`config.mk`:
```
export PLATFORM = ihp-sg13g2
export DESIGN_NAME = tristate_bus_ctrl
export DESIGN_NICKNAME = d
export VERILOG_FILES = /design/src/rtl/tristate_bus_ctrl.sv
export SDC_FILE = /design/constraint.sdc
export NUM_CORES = 1
export LEC_CHECK = 0
export ABC_CLOCK_PERIOD_IN_PS = 1200
export BUFFER_PORTS_ARGS = -buffer_cell sg13g2_buf_2
export CAP_MARGIN = 10
export CORE_AREA = 20 20 83 86
export CTS_BUF_LIST = sg13g2_buf_8
export DETAILED_ROUTE_END_ITERATION = 8
export DIE_AREA = 0 0 103 106
export PLACE_DENSITY = 0.54
export RECOVER_POWER = 25
export SYNTH_ARGS = -nofsm -noshare
export SYNTH_HDL_FRONTEND = slang
export SYNTH_SLANG_ARGS = --single-unit
export TNS_END_PERCENT = 5
```
`constraint.sdc`:
```
create_clock -name clk -period 1.2 [get_ports clk]
set_input_delay 0 -clock clk [delete_from_list [all_inputs] [get_ports clk]]
set_output_delay 0 -clock clk [all_outputs]
set_load 0.005 [all_outputs]
```
`src/rtl/tristate_bus_ctrl.sv`:
```
`default_nettype none
// ============================================================================
// Module      : tristate_bus_ctrl
// Description : Round-robin owner of a shared single-wire tri-state bus built
//               from NAND tri-state drivers. One driver at a time gets its
//               enable. The enable is held SETTLE cycles and then the resolved
//               wire is captured. A TURN-cycle gap with every enable low
//               follows each window, so one driver's pmos/nmos turn-off never
//               overlaps the next driver's turn-on.
//
// Parameters  : N       number of drivers (2..8)
//               SETTLE  enable cycles before the bus is sampled (>= 1)
//               TURN    all-enables-low cycles after each window (>= 1)
//
// Ports       : clk         rising-edge clock
//               rst         synchronous active-high reset
//               req[N]      request vector, bit i = driver i wants the bus
//               bus         resolved shared wire (0/1/z/x)
//               en[N]       one-hot or all-zero driver enables
//               grant_id    index of the current or last granted driver
//               data_out    last captured bus value (1 only if bus was 1)
//               data_valid  one-cycle pulse when data_out/bus_fault update
//               bus_fault   captured value was z or x
//               busy        high while in DRIVE or TURN
//
// Revision    : 1.0 - initial release
// ============================================================================
module tristate_bus_ctrl #(
  parameter int N      = 4,
  parameter int SETTLE = 2,
  parameter int TURN   = 1
) (
  input  logic                 clk,
  input  logic                 rst,
  input  logic [N-1:0]         req,
  input  logic                 bus,
  output logic [N-1:0]         en,
  output logic [$clog2(N)-1:0] grant_id,
  output logic                 data_out,
  output logic                 data_valid,
  output logic                 bus_fault,
  output logic                 busy
);

  localparam int c_IDW     = $clog2(N);
  localparam int c_CNT_MAX = (SETTLE > TURN) ? SETTLE : TURN;
  localparam int c_CNT_W   = $clog2(c_CNT_MAX + 1);

  localparam logic [c_CNT_W-1:0] c_SETTLE = c_CNT_W'(SETTLE);
  localparam logic [c_CNT_W-1:0] c_TURN   = c_CNT_W'(TURN);
  localparam logic [c_CNT_W-1:0] c_ONE    = c_CNT_W'(1);
  localparam logic [c_IDW-1:0]   c_LAST_RST = c_IDW'(N - 1);

  typedef enum logic [1:0] {
    S_IDLE  = 2'd0,
    S_DRIVE = 2'd1,
    S_TURN  = 2'd2
  } state_t;

  state_t             r_state;
  logic [c_CNT_W-1:0] r_cnt;
  logic [c_IDW-1:0]   r_last;

  logic               w_found;
  logic [c_IDW-1:0]   w_winner;
  logic [c_IDW-1:0]   w_cand;
  logic [N-1:0]       w_onehot;

  // Round-robin search: start one past the last winner and wrap at N-1, so
  // the first requester found in that order wins.
  always_comb begin
    w_found  = 1'b0;
    w_winner = '0;
    w_cand   = '0;
    for (int k = 1; k <= N; k++) begin
      w_cand = c_IDW'((int'(r_last) + k) % N);
      if (!w_found && req[w_cand]) begin
        w_found  = 1'b1;
        w_winner = w_cand;
      end
    end
  end

  always_comb begin
    w_onehot           = '0;
    w_onehot[w_winner] = 1'b1;
  end

  always_ff @(posedge clk) begin
    if (rst) begin
      r_state    <= S_IDLE;
      r_cnt      <= '0;
      r_last     <= c_LAST_RST;
      en         <= '0;
      grant_id   <= '0;
      data_out   <= 1'b0;
      data_valid <= 1'b0;
      bus_fault  <= 1'b0;
      busy       <= 1'b0;
    end else begin
      data_valid <= 1'b0;
      case (r_state)
        S_IDLE: begin
          if (w_found) begin
            en       <= w_onehot;
            grant_id <= w_winner;
            r_last   <= w_winner;
            r_cnt    <= c_ONE;
            busy     <= 1'b1;
            r_state  <= S_DRIVE;
          end
        end
        S_DRIVE: begin
          if (r_cnt < c_SETTLE) begin
            r_cnt <= r_cnt + c_ONE;
          end else begin
            // A floating or contended wire reads as 0 with the fault flag set.
            data_out   <= (bus === 1'b1);
            bus_fault  <= (bus !== 1'b0) && (bus !== 1'b1);
            data_valid <= 1'b1;
            en         <= '0;
            r_cnt      <= c_ONE;
            r_state    <= S_TURN;
          end
        end
        S_TURN: begin
          if (r_cnt < c_TURN) begin
            r_cnt <= r_cnt + c_ONE;
          end else begin
            busy    <= 1'b0;
            r_state <= S_IDLE;
          end
        end
        default: begin
          en      <= '0;
          busy    <= 1'b0;
          r_state <= S_IDLE;
        end
      endcase
    end
  end

endmodule
`default_nettype wire

```
==> results.md, run 1 <==
- The max-fanout violation count was 0.
- The overall routed net length is 2650 µm.
- The type of the setup path with the least slack is reg -> reg.
- The die is about 100 µm wide.
- The footprint of the multi-input gates is 635 µm².
- The worst hold-check path type is in -> reg.
- The areal power density over the cells is about 730 mW/mm².
- In the final layout, the share of cells above drive strength 1 is about 13%.
- The worst path arrival time is 1020 ps.
- The run finished with clean final reports.
- The count of pins over their slew limit is 0.
- For the finished layout, the period the worst path requires is 1020 ps.
- The total global routing overflow is 0.
- In the final layout, flip-flops and latches occupy between 700 and 800 µm².
- The worst relative slew slack is between 80 and 90%.
- The number of vias in the routed layout is slightly above 700.
- After clock tree synthesis, the clock-pin slew on the worst setup and hold paths is roughly 20 ps.
- Row generation in the floorplan step produced 16 rows.
- The CTS tree is done.
- The peak ir drop on the vdd network is a little under 3 mV.
- At the worst endpoint, the required time is 1200 ps.
- Combinational logic burns roughly 9% of the power.
- The compound-gate portion of the synthesized area is between 10% and 20%.
- The average cell area after synthesis is roughly 16 µm².
- Summed over all failing endpoints, the final setup total negative slack is 0 ps.
- The pin count of the biggest net entering global routing is 9.
- The maximum clock skew at final layout is ~1.5 ps.
- The cell area after layout is 0.00178 mm².
- The post-detailed-placement cell area is 0.00167 mm².
- The xor-xnor portion of the synthesized cell area is 0%.
- The number of buffers inserted during clock tree synthesis is 5.
- For the pin with the worst max-slew slack, the measured transition is ~320 ps.
- Sequential cells were found to cover 50.4% of the synthesized design area.
- The count of input and output buffers is 15.
- The reg-to-reg setup timing slack is ~180 ps.
- Dividing the detail-routed wire length by the instance count gives 20.9 µm.
- The number of setup violations in the final report is 0.
- The number of gates given a new drive strength after cts is 0.
- Once the floorplan was initialized, standard cells occupied around 39% of the core.
- The clock reaches the later pin of the worst-skew pair after approximately 130 ps.
- The longest clock path from root to sink contains 2 buffers.
- The count of unique library cells instantiated by Yosys is 25.
- The wire length of the first global-routing pass is approximately 4400 µm.
- Net switching is approximately 18% of the power.
- The placed wire-length estimate is between 2000 and 2500 µm.
- The critical-path maximum fanout is 7.
- The area share of the largest cell type after synthesis is between 50% and 60%.
- STA classifies the critical path endpoint as a flip-flop.
- In this run the power spent charging and discharging nets is roughly 0.23 mW.
- Compared with the post-synthesis result, the final layout area differs by 22.4%.
- Dividing the detail-routed via count by the number of cells gives 5.54.
- The largest area contributor in the netlist is dfrbpq_1.
- The top flip-flop cell by instance count after synthesis is dfrbpq_1.
- The non-filler instance count after layout is between 100 and 150.
- The overall die area is approximately 0.011 mm².
- The internal power component is 1.07 mW.
- The area of the core is 0.00377 mm².
- The tap cell count is 0.
- In this run the static leakage power is 131 nW.
- By area, the combinational part of the netlist is dominated by simple AND/OR/NAND/NOR gates.
- In the finished design, the share of the clock period the worst path needs comes to ~85%.
- The tool flagged a number of max-cap violations equal to 0.
- The pre-antenna-repair detailed-routing pass consisted of 4 iterations.
- The tree is rooted in a buf_8.
- The total inserted antenna cells is 0.
- The cell count after placement is between 100 and 150.
- Routability-driven placement finished with a final weighted congestion of between 0.4 and 0.5.
- The fraction of power consumed by sequential logic is between 50 and 60%.
- The initial antenna violation count is 0.
- The global-route usage over all layers is 3.75%.
- The synthesized netlist occupies a cell area of ~0.0015 mm².
- Pin placement for this block handled 17 I/O pins.
- Buffers inserted to repair hold after CTS numbered 0.
- The detail route stage leaves a number of antenna-violating nets equal to 0.
- The register bit total from synthesis is 15.
- The synthesized netlist devotes roughly 22% of its cell area to simple gates.
- The detailed router finished its first iteration with 27 violations.
- The worst setup path is launched from a flip-flop.
- The via count of the first global-routing pass is around 730.
- The warning count from the yosys run is 1.
- Of the post-synthesis cell area, the part taken by muxes is under 10%.
- In this run the vertical extent of the chip is about 110 µm.
- Static timing analysis puts the maximum clock frequency at 977 MHz.
- The final layout contains 135 nets.
- The number of endpoints with negative hold slack in the final report came to 0.
- The number of clock sinks seen by CTS is 15.
- The fraction of power consumed by the clock network is roughly a third.
- Setup repair after global routing left no endpoint under its margin.
- The H-tree was split into 2 levels.
- The total of fill cells in the finished design is 233.
- In this run the post-CTS setup repair buffer count came out at 0.
- The number of instances in the synthesized netlist is 93.
- By area the synthesized netlist is led by dfrbpq_1 (50%), o21ai_1 (7.5%), a21oi_1 (6.2%).
- The DRC violation count after routing is 0.
path summary, 6_finish.rpt:
kind          endpoint  cells past startpoint      start
max          r_last[0]                      4  r_last[1]
min           data_out                      3        bus
max reg2reg  r_last[0]                      4  r_last[1]
min reg2reg      en[3]                      2      en[3]
layer usage:
| metal | vias up | global-route usage, % | wire length, µm |
|---|---|---|---|
| Metal1 | 387 | - | - |
| Metal2 | 305 | 9.47 | 1430 |
| Metal3 | 12 | 6.02 | 1180 |
| Metal4 | 0 | 0 | 50 |
| Metal5 | - | 0 | 0 |
synth_stat cells, types with 2 or more instances:
cell and number:
dfrbpq_1 15, o21ai_1 12, a21oi_1 10, nand2_1 10
nor2_1 8, inv_1 5, a22oi_1 3, and2_1 3
buf_1 3, nor3_1 3, a221oi_1 2, nand2b_1 2
nor2b_1 2, nor4_1 2, or2_1 2, or4_1 2
cell families after synthesis:
logic type             after synthesis
AND/OR/NAND/NOR                     37
multiplexers                         2
AO/OA/AOI/OAI                       28
flip-flops                          15
other                                2
buffers and inverters                9
registers in the layout, indices dropped and copies added (netlist names):
register / count
en: 4
r_cnt: 2
r_last: 2
grant_id: 2
r_state: 2
data_out: 1
busy: 1
data_valid: 1
layout by cell type (no fill, tap or decap), drive strengths merged, types with 2 or more instances in the layout:
cell / count
buf: 23
dfrbpq: 15
tiehi: 15
o21ai: 12
nand2: 10
a21oi: 10
nor2: 8
inv: 6
nor3: 3
and2: 3
a22oi: 3
or2: 3
or4: 2
nand2b: 2
nor2b: 2
a221oi: 2
nor4: 2
mux2: 2
final cells by class:
type | instances | share of cell area, %
clock buffers | 5 | 6.61
flip-flops and latches | 15 | 41.2
clock inverters | 1 | 0.305
tie cells | 16 | 6.51
multi-input cells | 67 | 35.6
inverters | 5 | 1.53
repair buffers | 18 | 8.24
worst max-delay path, stage by stage (launching register included):
cell      delay, ps
dfrbpq_1        240
nand2_1         100
a21o_1          140
a221oi_1        280
a22oi_1         130
through the flow:
| step | power [mW] | util, % | worst slack, ps | hold WS (ps) |
|---|---|---|---|---|
| 2_1_floorplan | 0.814 | - | 315 | 106 |
| 3_5_place_dp | 0.859 | 44.3 | 183 | 192 |
| 5_1_grt | 1.36 | 47.3 | 93.8 | 63.1 |
| 4_1_cts | 1.32 | 47.5 | 177 | 47.6 |
| 3_3_place_gp | 0.855 | 44.3 | 240 | 181 |
| 6_report | 1.30 | 47.3 | 177 | 46.1 |
power groups by stage:
stage                     Combinational, mW  Sequential (mW)  Clock, mW
after detailed placement              0.121            0.738          0
after floorplan                      0.0799            0.734          0
after global routing                  0.135            0.736      0.485
after CTS                             0.121            0.733      0.466
final                                 0.118            0.733      0.454
after global placement                0.118            0.737          0
No activity file was read; power rests on OpenSTA's default activity.
==> inputs of run 2 (changes only) <==
- HOLD_SLACK_MARGIN: unset -> 0.08
==> results.md, run 2 (same netlist as run 1, synthesis figures left out) <==
- The flow ran to the end, and the final reports show no timing, DRC or antenna violations.
- The worst path arrival time is slightly above 1000 ps.
- The worst setup path is launched from a flip-flop.
- The max-fanout violation count came to 0.
- The total I/O pin count is 17.
- The DRC violation count after routing is 0.
- CTS placed an instance of buf_8 at the clock tree root.
- For this configuration, the core starts out at a cell density of between 30% and 40%.
- Summed over all failing endpoints, the final setup total negative slack is 0 ps.
- The worst-case setup slack after placement is approximately 180 ps.
- Compared with the post-synthesis result, the final layout area differs by 23.5%.
- The footprint of the multi-input gates is ~640 µm².
- For this run, global-route usage on Metal4 was measured as 0%.
- The flip-flop count of the largest register after layout is 4.
- In this run, the number of DRC markers left after iteration 0 of detailed routing was 22.
- The slowest stage of the critical path belongs to the cell a221oi_1.
- The fraction of power consumed by sequential logic is between 50% and 60%.
- Entering global routing, the biggest net connects 9 pins.
- The net count of the finished layout is about 140.
- Setup repair after global routing left no endpoint under its margin.
- Global routing consumed, on the Metal2 layer, about a tenth of the routing resources.
- The initial antenna violation count is 0.
- The maximum clock skew at final layout is approximately 1.3 ps.
- In this run, the combinational gates consume a little under a tenth of the power.
- The setup slack after layout is roughly 180 ps.
- Before antenna repair, the detailed router went through 4 iterations.
- Global routing used a little over 6% of the available Metal3 tracks.
- The leakage power figure is approximately 130 nW.
- The number of vias in the routed layout is between 700 and 800.
- The post-route netlist has 12.5% of its cells at a drive strength greater than 1.
- The analysis attributes to net switching a power of 0.230 mW.
- The worst path uses ~85% of the clock period.
- The final critical-path required period is a little over 1000 ps.
- The top cell types in the final layout, fill and taps aside, are dfrbpq_1 (15), tiehi (15), o21ai_1 (12).
- The setup path with the least slack is of type reg -> reg.
- For this run, the slowest stage of the critical path takes ~280 ps.
- The count of pins over their slew limit was 0.
- The path class of the tightest hold or removal check is in -> reg.
- The total of fill cells in the finished design is between 200 and 250.
- The die is ~100 µm wide.
- The number of setup violations in the final report is 0.
- The worst relative slew slack is 87.1%.
- The via count of the first global-routing pass is roughly 730.
- From bottom edge to top edge, the die measures ~110 µm.
- At the pin with the least slew margin, the transition time is between 300 and 400 ps.
- The worst hold path was traced through 3 stages.
- Dividing total power by cell area gives a power density of about 730 mW/mm².
- Buffers placed on the I/O ports in this run total 15.
- Measured in cells, the most critical reg-to-reg path has a length of 4.
- The internal power of the cells totals between 1 and 1.5 mW.
- The congestion estimate from routability-driven global placement came to between 0.4 and 0.5.
- The number of routed nets with antenna violations is 0.
- The total of max-cap violations is 0.
- Summed over all layers, the global routing overflow is 0.
- Clock-pin slew was measured on the worst setup and hold paths at 20 ps.
- Of all nets on the critical path, the largest fanout is 7.
- The footprint of the flip-flops and latches is 735 µm².
- After detailed routing, the number of vias per cell comes to between 5 and 6.
- The switching part of the total is around 18%.
- The first global-routing pass estimated 4450 µm of wire.
- The total inserted antenna cells is 0.
- The placed wire-length estimate is between 2000 and 2500 µm.
- The later-pin clock latency in the skew report is between 100 and 150 ps.
- The number of buffers inserted during clock tree synthesis is 5.
- The register with the highest flop count is en.
- The post-CTS setup buffer count is 0.
- The clock passes through at most 2 buffers.
- STA classifies the critical path endpoint as a flip-flop.
- The clock net in this run drives a total of 15 sinks.
- The number of endpoints with negative hold slack in the final report is 0.
- For this floorplan the total number of well-tap instances is 0.
- The initialized floorplan defines 16 standard-cell rows.
- The signal on the critical path passes through nand2_1 > a21o_1 > a221oi_1 > a22oi_1.
- The overall die area is 0.0109 mm².
- The required arrival time at the worst endpoint is ~1200 ps.
- TritonCTS built the clock tree.
- The global-route usage over all layers is 3.76%.
- After floorplanning, the core was sized to cover between 0.003 and 0.004 mm².
- Timing would allow up to 976 MHz.
- Across the VDD grid, the largest voltage drop is 2.89 mV.
- The overall routed net length is roughly 2600 µm.
- CTS built an H-tree with a depth of 2.
- The busiest metal layer after global routing is Metal2.
- Per report_power, the clock group accounts for a little over a third of the total.
- The detail-routed net length per standard cell is around 21 µm.
## run 2: cell types whose count changed in the layout (fill, tap and decap cells not counted)
cell	before	now
dlygate4sd3_1	0	1
## run 2: cell type report
| class | instances | area share, % |
|---|---|---|
| clock inverter | 1 | 0.302 |
| multi-input combinational | 67 | 35.3 |
| tie | 16 | 6.45 |
| sequential | 15 | 40.8 |
| timing repair buffer | 19 | 9.07 |
| clock buffer | 5 | 6.55 |
| inverter | 5 | 1.51 |
## run 2: worst max-delay path: cells and delay by family (launching register included)
family | cells | cell delay (ps)
AOI/OAI and AO/OA | 3 | 550
DFF | 1 | 240
and+or+nand+nor | 1 | 100
## run 2: power by group through the flow
stage	clock network, mW	registers [mW]	logic, mW
after detailed placement	0	0.738	0.121
after floorplan	0	0.734	0.0799
after global routing	0.485	0.736	0.137
final	0.452	0.733	0.120
after CTS	0.466	0.733	0.123
after global placement	0	0.737	0.118
## run 2: per-layer routing
layer	share of wire, %	wire [µm]
Metal5	0	0
Metal4	1.5	39
Metal2	54	1430
Metal3	44	1180
## run 2: what timing repair did
| item | CTS | global route |
|---|---|---|
| resized for setup | 0 | 0 |
| endpoints found under the hold margin | 1 | 0 |
| hold buffers | 1 | 0 |
## run 2: final timing paths
check,start,endpoint,slack (ps)
max,r_last[1],r_last[0],180
min,rst,r_last[1],100
max reg2reg,r_last[1],r_last[0],180
min reg2reg,en[3],en[3],280
## run 2: metrics by stage
step | cell area [µm²] | cells | hold WS (ps) | util [%] | power, mW
after global routing | 1800 | 128 | 120 | 47.7 | 1.36
after CTS | 1810 | 128 | 99.2 | 48.0 | 1.32
after global placement | 1670 | 121 | 181 | 44.3 | 0.855
after detailed placement | 1670 | 121 | 192 | 44.3 | 0.859
after floorplan | 1560 | 107 | 106 | - | 0.814
final | 1800 | 128 | 98.4 | 47.7 | 1.31
==> inputs of run 3 (changes only) <==
- CORE_AREA: 20 20 83 86 -> unset
- CORE_ASPECT_RATIO: unset -> 1.1
- CORE_MARGIN: unset -> 20
- CORE_UTILIZATION: unset -> 30
- CTS_CLUSTER_SIZE: unset -> 6
- DIE_AREA: 0 0 103 106 -> unset
- PLACE_DENSITY: 0.54 -> 0.45
==> results.md, run 3 (same netlist as run 1, synthesis figures left out) <==
- Power spread over the standard cell area amounts to 723 mW/mm².
- The floorplan step defined a core boundary enclosing 0.00451 mm².
- For this run, the detailed router's first-pass iteration total came to 4.
- The number of setup violations in the final report is 0.
- The register with the highest flop count is en.
- The number of nets in the finished design is approximately 140.
- The worst setup path is launched from a flip-flop.
- The number of routed nets with antenna violations is 0.
- The launch point of the worst reg-to-reg path is r_last[1].
- At the end of routability-driven placement, the weighted congestion stood at roughly 0.47.
- The overall routed net length is 2580 µm.
- The initial antenna violation count was 0.
- The flow inserted 0 tap cells.
- The clock passes through at most 2 buffers.
- The wire length of the first global-routing pass is roughly 4300 µm.
- For this design the static power due to leakage is ~170 nW.
- The slew at the pin closest to its max-slew limit is ~300 ps.
- The detailed router's first-iteration violation count is 23.
- The clock net in this run drives a total of 15 sinks.
- TritonCTS built the clock tree.
- After layout, the worst path uses 82.4% of the clock period.
- Hold timing on the final database bottoms out at a slack of approximately 94 ps.
- The critical path is of the reg -> reg type.
- The placed wire-length estimate is between 2000 and 2500 µm.
- The maximum operating frequency is ~1000 MHz.
- The count of pins over their slew limit came to 0.
- Global routing used around 3.4% of the available tracks across all layers.
- 0 antenna diodes ended up in the layout.
- The via density per instance is 5.49.
- The number of endpoints with negative hold slack in the final report was 0.
- In this run the worst setup path begins at r_last[1].
- The flip-flop count of the largest register after layout is 4.
- The top cell types in the final layout, fill and taps aside, are dfrbpq_1 (15), tiehi (15), o21ai_1 (12).
- Dividing the detail-routed wire length by the instance count gives around 20 µm.
- The setup TNS after final layout is 0 ps.
- The worst path arrival time is around 990 ps.
- Measured along the x axis, the die boundary spans 106 µm.
- The DRC violation count after routing is 0.
- At the worst endpoint, the required time is roughly 1200 ps.
- Of all nets on the critical path, the largest fanout is 7.
- The clock transition at the register clock pins on the worst setup and hold paths after CTS is 20 ps.
- CTS built an H-tree with a depth of 2.
- Of the cells placed in the final design, the portion with a size suffix greater than 1 is between 10% and 20%.
- Detailed routing inserted a total of 703 vias.
- The y dimension of the die is 113 µm.
- The overall die area is between 0.01 and 0.015 mm².
- Setup repair after global routing left no endpoint under its margin.
- The pin count of the biggest net entering global routing is 9.
- The max-fanout violation count is 0.
- For this run the aggregate overflow at the end of global routing stands at 0.
- The worst setup path is captured at a flip-flop.
- In this run the tightest slew margin relative to its limit is between 80 and 90%.
- Max-cap violations in this run came to 0.
- The run finished with clean final reports.
- The initial utilization of the core area, before any placement, comes to 32.3%.
- Compared with the post-synthesis result, the final layout area differs by 23.7%.
- Counting the buffers created by CTS gives 5.
- The worst hold-check path type is in -> reg.
- The final critical-path required period is around 1000 ps.
- For the final database, setup skew stands at between 2 and 2.5 ps.
- The count of buffers added on input and output ports is 15.
- VDD sags by at most around 3 mV.
- In this run the most critical hold path is launched from rst.
- The via count of the first global-routing pass is slightly above 700.
- In this run, post-CTS repair resized a total of 0 instances.
- The total number of placement rows is 18.
- The later-pin clock latency in the skew report is 140 ps.
- The total power consumption of the routed design is around 1.3 mW.
- The tree is rooted in a buf_8.
- The total of fill cells in the finished design is a little over 300.
- The total I/O pin count is 17.
## run 3: layout make-up
| type | count | area, µm² | share of cell area (%) |
|---|---|---|---|
| Clock buffer | 5 | 118 | 6.55 |
| Clock inverter | 1 | 5.44 | 0.302 |
| Inverter | 5 | 27.2 | 1.51 |
| Multi-Input combinational cell | 67 | 635 | 35.2 |
| Sequential cell | 15 | 735 | 40.8 |
| Tie cell | 16 | 116 | 6.45 |
| Timing Repair Buffer | 19 | 165 | 9.16 |
## run 3: report_power, final
group / switching [mW] / internal, mW / total (mW)
combinational: 0.0654 / 0.0518 / 0.117
clock: 0.144 / 0.308 / 0.452
sequential: 0.0178 / 0.716 / 0.733
total: 0.227 / 1.08 / 1.30
## run 3: worst paths after layout
kind	end	depth (start not counted)	slack, ps
setup reg to reg	r_last[0]	4	210
setup / recovery	r_last[0]	4	210
hold / removal	grant_id[0]	4	90
hold reg to reg	en[2]	2	280
## run 3: worst max-delay path: stages, from the launching register on
cell and delay, ps:
dfrbpq_1 240, nand2_1 90, a21o_1 140, a221oi_1 270
a22oi_1 120
## run 3: metrics by stage
stage	cells	utilization [%]	worst slack, ps	cell area [µm²]
after floorplan	107	-	315	1560
final	128	40.0	211	1800
after global placement	121	37.1	214	1670
after CTS	128	40.2	187	1810
after detailed placement	121	37.1	189	1670
after global routing	128	40.0	108	1800
## run 3: what timing repair did
action,4_1_cts,5_1_grt
hold endpoints to repair,1,0
setup buffers,0,0
hold buffers,1,0
## run 3: layer usage
metal	track usage, %	wire length, µm
Metal4	0	11
Metal5	0	0
Metal2	8.10	1380
Metal3	5.71	1190
